<file path="config.mk">
export PLATFORM = ihp-sg13g2
export DESIGN_NAME = reg_file_mp
export DESIGN_NICKNAME = d
export VERILOG_FILES = /design/src/rtl/reg_file_pkg.sv /design/src/rtl/reg_file_dbg_fsm.sv /design/src/rtl/reg_file_mp.sv
export SDC_FILE = /design/constraint.sdc
export NUM_CORES = 2
export LEC_CHECK = 0
export ABC_CLOCK_PERIOD_IN_PS = 1500
export BUFFER_PORTS_ARGS = -buffer_cell sg13g2_buf_2
export CAP_MARGIN = 25
export CORE_ASPECT_RATIO = 1.1
export CORE_MARGIN = 22
export CORE_UTILIZATION = 64
export DETAILED_ROUTE_END_ITERATION = 7
export GPL_TIMING_DRIVEN = 1
export PLACE_DENSITY_LB_ADDON = 0.2
export SYNTH_ARGS = -nofsm -noshare
export SYNTH_HDL_FRONTEND = slang
export SYNTH_SLANG_ARGS = --single-unit
</file>
<file path="constraint.sdc">
create_clock -name clk -period 1.5 [get_ports clk]
set_input_delay 0.15 -clock clk [delete_from_list [all_inputs] [get_ports clk]]
set_output_delay 0.15 -clock clk [all_outputs]
set_load 0.005 [all_outputs]
</file>
<file path="src/rtl/reg_file_pkg.sv">
// Shared types and constants for the multi-port register file and its debug FSM.
package reg_file_pkg;

  typedef enum logic [1:0] {
    IDLE = 2'd0,
    ACK  = 2'd1,
    HOLD = 2'd2
  } dbg_state_t;

  localparam int REG_ZERO = 0;

endpackage

</file>
<file path="src/rtl/reg_file_dbg_fsm.sv">
// Debug-port arbiter: grants a debug access only when the core is not writing,
// then pulses dbg_ack for one cycle and waits for the requester to drop dbg_req.
module reg_file_dbg_fsm
  import reg_file_pkg::*;
(
  input  logic       clk,
  input  logic       rst_n,
  input  logic       dbg_req,
  input  logic       wr_en,
  output logic       grant,
  output logic       dbg_ack,
  output dbg_state_t state
);

  // Handshake: dbg_req is held high (with stable dbg_we/addr/wdata) until
  // dbg_ack; dbg_ack is a single registered pulse; a new request is only
  // accepted after dbg_req has been seen low at least once.
  assign grant = (state == IDLE) && dbg_req && !wr_en;

  always_ff @(posedge clk or negedge rst_n) begin
    if (!rst_n) begin
      state   <= IDLE;
      dbg_ack <= 1'b0;
    end else begin
      case (state)
        IDLE: begin
          dbg_ack <= 1'b0;
          if (grant) begin
            state   <= ACK;
            dbg_ack <= 1'b1;
          end
        end
        ACK: begin
          dbg_ack <= 1'b0;
          state   <= dbg_req ? HOLD : IDLE;
        end
        HOLD: begin
          dbg_ack <= 1'b0;
          if (!dbg_req) state <= IDLE;
        end
        default: begin
          dbg_ack <= 1'b0;
          state   <= IDLE;
        end
      endcase
    end
  end

endmodule

</file>
<file path="src/rtl/reg_file_mp.sv">
// Multi-read-port register file with optional write bypass, per-register
// busy bits for outstanding loads, and a req/ack debug access port.
module reg_file_mp
  import reg_file_pkg::*;
#(
  parameter  int XLEN   = 32,
  parameter  int NREGS  = 32,
  parameter  int NRP    = 2,
  parameter  int BYPASS = 1,
  localparam int AW     = $clog2(NREGS)
) (
  input  logic                      clk,
  input  logic                      rst_n,
  input  logic [NRP-1:0][AW-1:0]    rd_addr,
  output logic [NRP-1:0][XLEN-1:0]  rd_data,
  output logic [NRP-1:0]            rd_busy,
  input  logic                      wr_en,
  input  logic [AW-1:0]             wr_addr,
  input  logic [XLEN-1:0]           wr_data,
  input  logic                      busy_set,
  input  logic [AW-1:0]             busy_addr,
  input  logic                      dbg_req,
  input  logic                      dbg_we,
  input  logic [AW-1:0]             dbg_addr,
  input  logic [XLEN-1:0]           dbg_wdata,
  output logic                      dbg_ack,
  output logic [XLEN-1:0]           dbg_rdata,
  output dbg_state_t                dbg_state
);

  logic [XLEN-1:0] mem [NREGS];
  logic [NREGS-1:0] busy;
  logic             dbg_grant;

  reg_file_dbg_fsm u_dbg_fsm (
    .clk     (clk),
    .rst_n   (rst_n),
    .dbg_req (dbg_req),
    .wr_en   (wr_en),
    .grant   (dbg_grant),
    .dbg_ack (dbg_ack),
    .state   (dbg_state)
  );

  // Entry 0 is only ever written by reset, so it stays hard-wired to zero.
  // Grant excludes wr_en, so core and debug writes never collide.
  always_ff @(posedge clk or negedge rst_n) begin
    if (!rst_n) begin
      for (int r = 0; r < NREGS; r++) mem[r] <= '0;
    end else begin
      for (int r = 1; r < NREGS; r++) begin
        if (wr_en && wr_addr == AW'(r))
          mem[r] <= wr_data;
        else if (dbg_grant && dbg_we && dbg_addr == AW'(r))
          mem[r] <= dbg_wdata;
      end
    end
  end

  // A load issued to the register being written back this cycle stays pending.
  always_ff @(posedge clk or negedge rst_n) begin
    if (!rst_n) begin
      busy <= '0;
    end else begin
      for (int r = 1; r < NREGS; r++) begin
        if (busy_set && busy_addr == AW'(r))
          busy[r] <= 1'b1;
        else if (wr_en && wr_addr == AW'(r))
          busy[r] <= 1'b0;
      end
    end
  end

  always_ff @(posedge clk or negedge rst_n) begin
    if (!rst_n)
      dbg_rdata <= '0;
    else if (dbg_grant && !dbg_we)
      dbg_rdata <= mem[dbg_addr];
  end

  always_comb begin
    for (int i = 0; i < NRP; i++) begin
      rd_data[i] = mem[rd_addr[i]];
      rd_busy[i] = busy[rd_addr[i]];
      if (rd_addr[i] == AW'(REG_ZERO)) begin
        rd_data[i] = '0;
        rd_busy[i] = 1'b0;
      end else if (BYPASS != 0 && wr_en && wr_addr == rd_addr[i]) begin
        rd_data[i] = wr_data;
        rd_busy[i] = 1'b0;
      end
    end
  end

endmodule

</file>
* Word level (Yosys, flattened, before mapping) *
Cells that the tools add are included.

operators by class
  reductions and logical operators = 167
  bitwise operators = 3
  equality and inequality tests = 99
  multiplexer cells = 151
  $lt $le $gt $ge = 5

operator list
  kind                                                                   number
  32-bit 2-to-1 mux                                                      72
  32-bit binary-select mux with 5-bit select                             3
  5-bit equality test, second input constant                             48
  2-bit nonzero test                                                     62
  5-bit by 4-bit equality test with 1-bit output, second input constant  24
  1-bit logical AND                                                      99
  1-bit 2-to-1 mux                                                       70
  5-bit by 3-bit equality test with 1-bit output, second input constant  12
  5-bit by 2-bit equality test with 1-bit output, second input constant  6
  6-bit >= comparator, second input constant                             3
  5-bit inverter with 6-bit output                                       3
  5-bit by 1-bit equality test with 1-bit output, second input constant  3
  5-bit by 6-bit < comparator with 1-bit output, second input constant   2
  1-bit binary-select mux with 5-bit select                              2
  5-bit equality test                                                    2
  5-bit logical NOT                                                      2
  2-bit 2-to-1 mux                                                       3
  2-bit one-hot mux with 3 select lines                                  1
  2-bit inequality test, second input constant                           2
  2-bit by 1-bit equality test with 1-bit output, second input constant  1
  2-bit equality test, second input constant                             1
  1-bit logical NOT                                                      2
  2-bit logical NOT                                                      1
  2-bit AND reduction                                                    1

word-level totals
  logic and storage cells = 490
  bits of input ports = 95
  bits in registers = 1058
  output and inout bits = 101

* Depth between registers and ports, before layout *
  word-level depth = 7
  depth in mapped cells = 12
  gate-level depth less buffers = 6

* Cells and area by module *
From an unflattened synthesis, not the netlist that was laid out.

unflattened totals
  cell total of the unflattened synthesis = 9308
  area, all modules = 153227.9 sq um

modules (own cells, without submodules)
  module            seq. area each (sq um)  cells each  area an instance (sq um)  instances
  reg_file_mp       51683.2                 9300        153004.7                  1
  reg_file_dbg_fsm  147.0                   8           223.2                     1

* Worst setup path before layout *
OpenSTA, ideal clock, no wires.

  path kind = register to register
  start = register u_dbg_fsm.state[1]
  end = register mem[360] (netlist bit)
  period minus slack after synthesis = 1376 ps
  data arrival time = 1254 ps
  library setup time = 122 ps
  data required time = 1378 ps
  path buffers = 5
  slack = 124 ps
  stages on the path, launching flop included = 11
  cells stage by stage = dfrbpq_1 > nand2b_1 > buf_4 > or4_1 > buf_4 > or2_1 > buf_2 > o21ai_1 > buf_8 > buf_16 > mux2_1

between the ends
  cells in the longest elaborated chain, start to end = 6

RTL lines
  what                             line                    RTL
  start: declaration               reg_file_dbg_fsm.sv:12  output dbg_state_t state
  start signal: assignment         reg_file_dbg_fsm.sv:35  state <= dbg_req ? HOLD : IDLE;
  2-bit logical NOT                reg_file_dbg_fsm.sv:18  assign grant = (state == IDLE) && dbg_req && !wr_en;
  1-bit logical AND (2 in series)  reg_file_dbg_fsm.sv:18
  1-bit logical AND (2 in series)  reg_file_mp.sv:54       else if (dbg_grant && dbg_we && dbg_addr == AW'(r))
  2-bit nonzero test (no line)     n/a
  end signal: indexed assignment   reg_file_mp.sv:53       mem[r] <= wr_data;
  end signal: indexed assignment   reg_file_mp.sv:55       mem[r] <= dbg_wdata;
  end: declaration                 reg_file_mp.sv:31       logic [XLEN-1:0] mem [NREGS];

No other way between the ends.
A chain may end at the register's enable or synchronous reset.

==> results.md <==
* Synth Warn # at 1
* Post-synth top cells: 1353 x a21oi_1, 1274 x buf_1, 1058 x dfrbpq_1
* Layout net count at 10100
* GRT overflow at 0
* FF-to-FF setup slack at -0.27 ns
* Reg clk slew, reported paths at 0.03 ns
* Peak VDD IR at 16.3 mV
* Startpoint Class: primary input
* Worst Path Required at 1.35 ns
* Routed len/inst at 52.3 um
* Outcome: finished with violations
* Crit path from: rd_addr[3]
* Clock skew at 0.0237 ns
* Top cell type's share of synthesized area at 0.338
* GP Congestion at 0.625
* Metal2 wire length at 203 mm
* Count leader, synth: a21oi_1
* Rows at 135
* Measured slew at the worst slew-check pin at 0.449 ns
* Number of buffers created by CTS at 182
* DR WL Metal3 at 226 mm
* Period utilisation layout at 1.26
* Power Internal at 0.0781 W
* Setup WS post-layout at -0.396 ns
* RSZ-0062 raised after global routing: yes
* Synth area leaders: dfrbpq_1 34%, mux4_1 16%, a21oi_1 8.0%
* Synth area leader: dfrbpq_1
* Initial antenna violation count at 5
* Die X-Extent at 511 um
* Placed wire-length estimate at 395 mm
* Cell family with most CP delay: buffers and inverters
* Avg Inst Size Synth at 17.0 um2
* Mapped cell area at 153000 um2
* Distinct cells, synth at 39
* Failing checks: max-fanout violations, negative setup slack
* Sink Count at 1058
* Seq pwr share at 0.515
* Io pins at 196
* Crit-path max FO at 8
* Worst Hold Depth at 4
* H-tree depth at 5
* Combinational cell fraction of total power at 0.214
* Main synth FF type: dfrbpq_1
* Syn_nets at 9101
* Max-fanout violation count at 1
* Clock buffer depth at 4
* Initial DRC count at 9755
* R2R cell count at 16
* P_sw at 0.0251 W
* Largest stage delay on the critical path at 0.32 ns
* Gate Count Post-Synth at 9006
* First-pass GRT wire length at 698 mm
* Starting Density at 0.644
* Residual DRC count at 0
* F_max at 527 MHz
* Buffers on Ports at 195
* Drt total wl at 524 mm
* Vias at 82000
* Worst slew margin at 0.821
* Sequential share of the synthesized area at 0.338
* DR pass1 iterations at 6
* Hold path startpoint: wr_data[22]
* Final min period at 1.90 ns
* Detail Route Antenna Nets at 0
* Final Max Tran Viols at 0
* Buf/Inv on CP at 6
* Kind of end point of the critical path: primary output
* Area growth syn-to-layout at 18.9%
* Vias in the first global route at 73200
* CP cell instances: buf_2 > buf_16 > buf_1 > nor2b_1 > buf_4 > a221oi_1 > a221oi_1 > buf_2 > a21o_1 > buf_2
* Seq cells post-synth at 1058
* Die ar. at 284000 um2
* Final hold violations at 0
* Core box area at 238000 um2
* Setup violations, final at 613
* WP depth at 10
* Slowest CP cell: a221oi_1
* DIE HEIGHT at 557 um
* WP data arrival at 1.75 ns
* Fill cell count at 8825
* Hold slack at 0.139 ns
* Net switching share of the total power at 0.243
* TAP cells at 0
* Clk pwr share at 0.271
* Final core utilization at 0.766
* Clock Tree Root: buf_16
* Critical path type: in -> out
* Metal4 routed WL at 83.7 mm
* Largest net degree at the start of global routing at 17
* Leak at 5510 nW
* Skew-Pair Late Insertion Delay at 0.45 ns
* Max cap viols at 0
* Most frequent CP cell: buf_2
* Overall Power at 0.103 W
* Tot GR Track Use at 0.225
* Fraction of layout instances using a drive strength above 1 at 0.262
* Hold/Removal Path Class: in -> reg
* Post-DR vias/cell at 8.19
* CTS tree: done
* PD cells at 566 nW/um2
* Worst R2R Start: mem[841]$_DFFE_PN0P_
==> sequential cells by signal, summed over array words and instances (netlist names) <==
register           flops
u_dbg_fsm.dbg_ack      1
u_dbg_fsm.state        2
dbg_rdata             32
busy                  31
mem                  992
==> cell type report <==
| class | count | area [um2] | share of cell area |
|---|---|---|---|
| diodes | 2 | 10.9 | 0.0000597 |
| clock buffers | 188 | 8530 | 0.0468 |
| inverters | 37 | 209 | 0.00114 |
| multi-input cells | 5813 | 78500 | 0.431 |
| flip-flops and latches | 1058 | 52600 | 0.289 |
| repair buffers | 2913 | 42400 | 0.233 |
==> through the flow <==
stage	std cells	cell area [um2]	worst slack [ns]	setup TNS, ns
after floorplan	9006	153000	0.124	0
after global placement	9401	163000	-0.625	-148.53
after detailed placement	9408	163000	-0.724	-169.20
after CTS	9856	176000	-0.441	-28.56
after global routing	10000	182000	-0.565	-94.44
final	10000	182000	-0.396	-36.23
==> logic make-up (layout without fill, tap and decap cells) <==
kind of cell           after synthesis  after routing  share of synthesized area
flip-flops                        1058           1058                      0.338
AND/OR/NAND/NOR                   2301           2301                      0.126
AO/OA/AOI/OAI                     2231           2231                      0.141
XOR/XNOR                            11             11                    0.00104
other                                0              2                          0
buffers and inverters             2135           3138                      0.159
multiplexers                      1270           1270                      0.234
==> worst register-to-register path: cells and delay by family (launching register included) <==
family | cells | stage delay, ns
compound gates | 2 | 0.13
buf+inv | 11 | 0.83
flops | 1 | 0.20
mux | 1 | 0.18
simple gates | 2 | 0.32
==> path summary, 6_finish.rpt <==
path                                              to
hold reg to reg            dbg_rdata[28]$_DFFE_PN0P_
hold / removal                  mem[150]$_DFFE_PN0P_
max in group asynchronous       mem[885]$_DFFE_PN0P_
setup reg to reg            dbg_rdata[9]$_DFFE_PN0P_
setup / recovery                          rd_data[5]
min in group asynchronous       mem[659]$_DFFE_PN0P_
==> power by group through the flow <==
stage               registers (W)  logic [W]  clock network [W]
floorplan                  0.0482     0.0178                  0
detailed placement         0.0524     0.0190                  0
CTS                        0.0526     0.0203             0.0276
finish                     0.0532     0.0220             0.0280
global placement           0.0521     0.0185                  0
global route               0.0535     0.0231             0.0287
==> cells in the final DEF (no fill, tap or decap), drive strengths merged <==
cell         instances
inv                 37
dlygate4sd3         75
nand3b              11
a221oi             141
and3                 5
or3                  4
nor2b              823
nand4               26
a21oi             1369
dfrbpq            1058
buf               3026
or4                  5
mux2               626
and4                 4
a22oi              160
a21o                62
nand2b             147
mux4               644
and2                28
xor2                 9
antennanp            2
o21ai              499
nand3               91
nor3                43
nand2              337
nor2               707
nor4                30
xnor2                2
or2                 40
==> layer usage <==
layer,part of all wire,GRT usage,vias to the layer above
Metal3,0.43,0.359,8080
Metal2,0.39,0.481,38800
Metal5,0.022,0.0110,-
Metal1,-,-,34500
Metal4,0.16,0.0627,718
==> repair_timing <==
action | 4_1_cts | 5_1_grt
hold endpoints to repair | 200 | 0
setup endpoints to repair | 758 | 687
pin swaps | 192 | 146
gates resized for setup | 564 | 539
setup buffers | 198 | 160
hold buffers | 75 | 0
No activity file was read; power rests on OpenSTA's default activity.
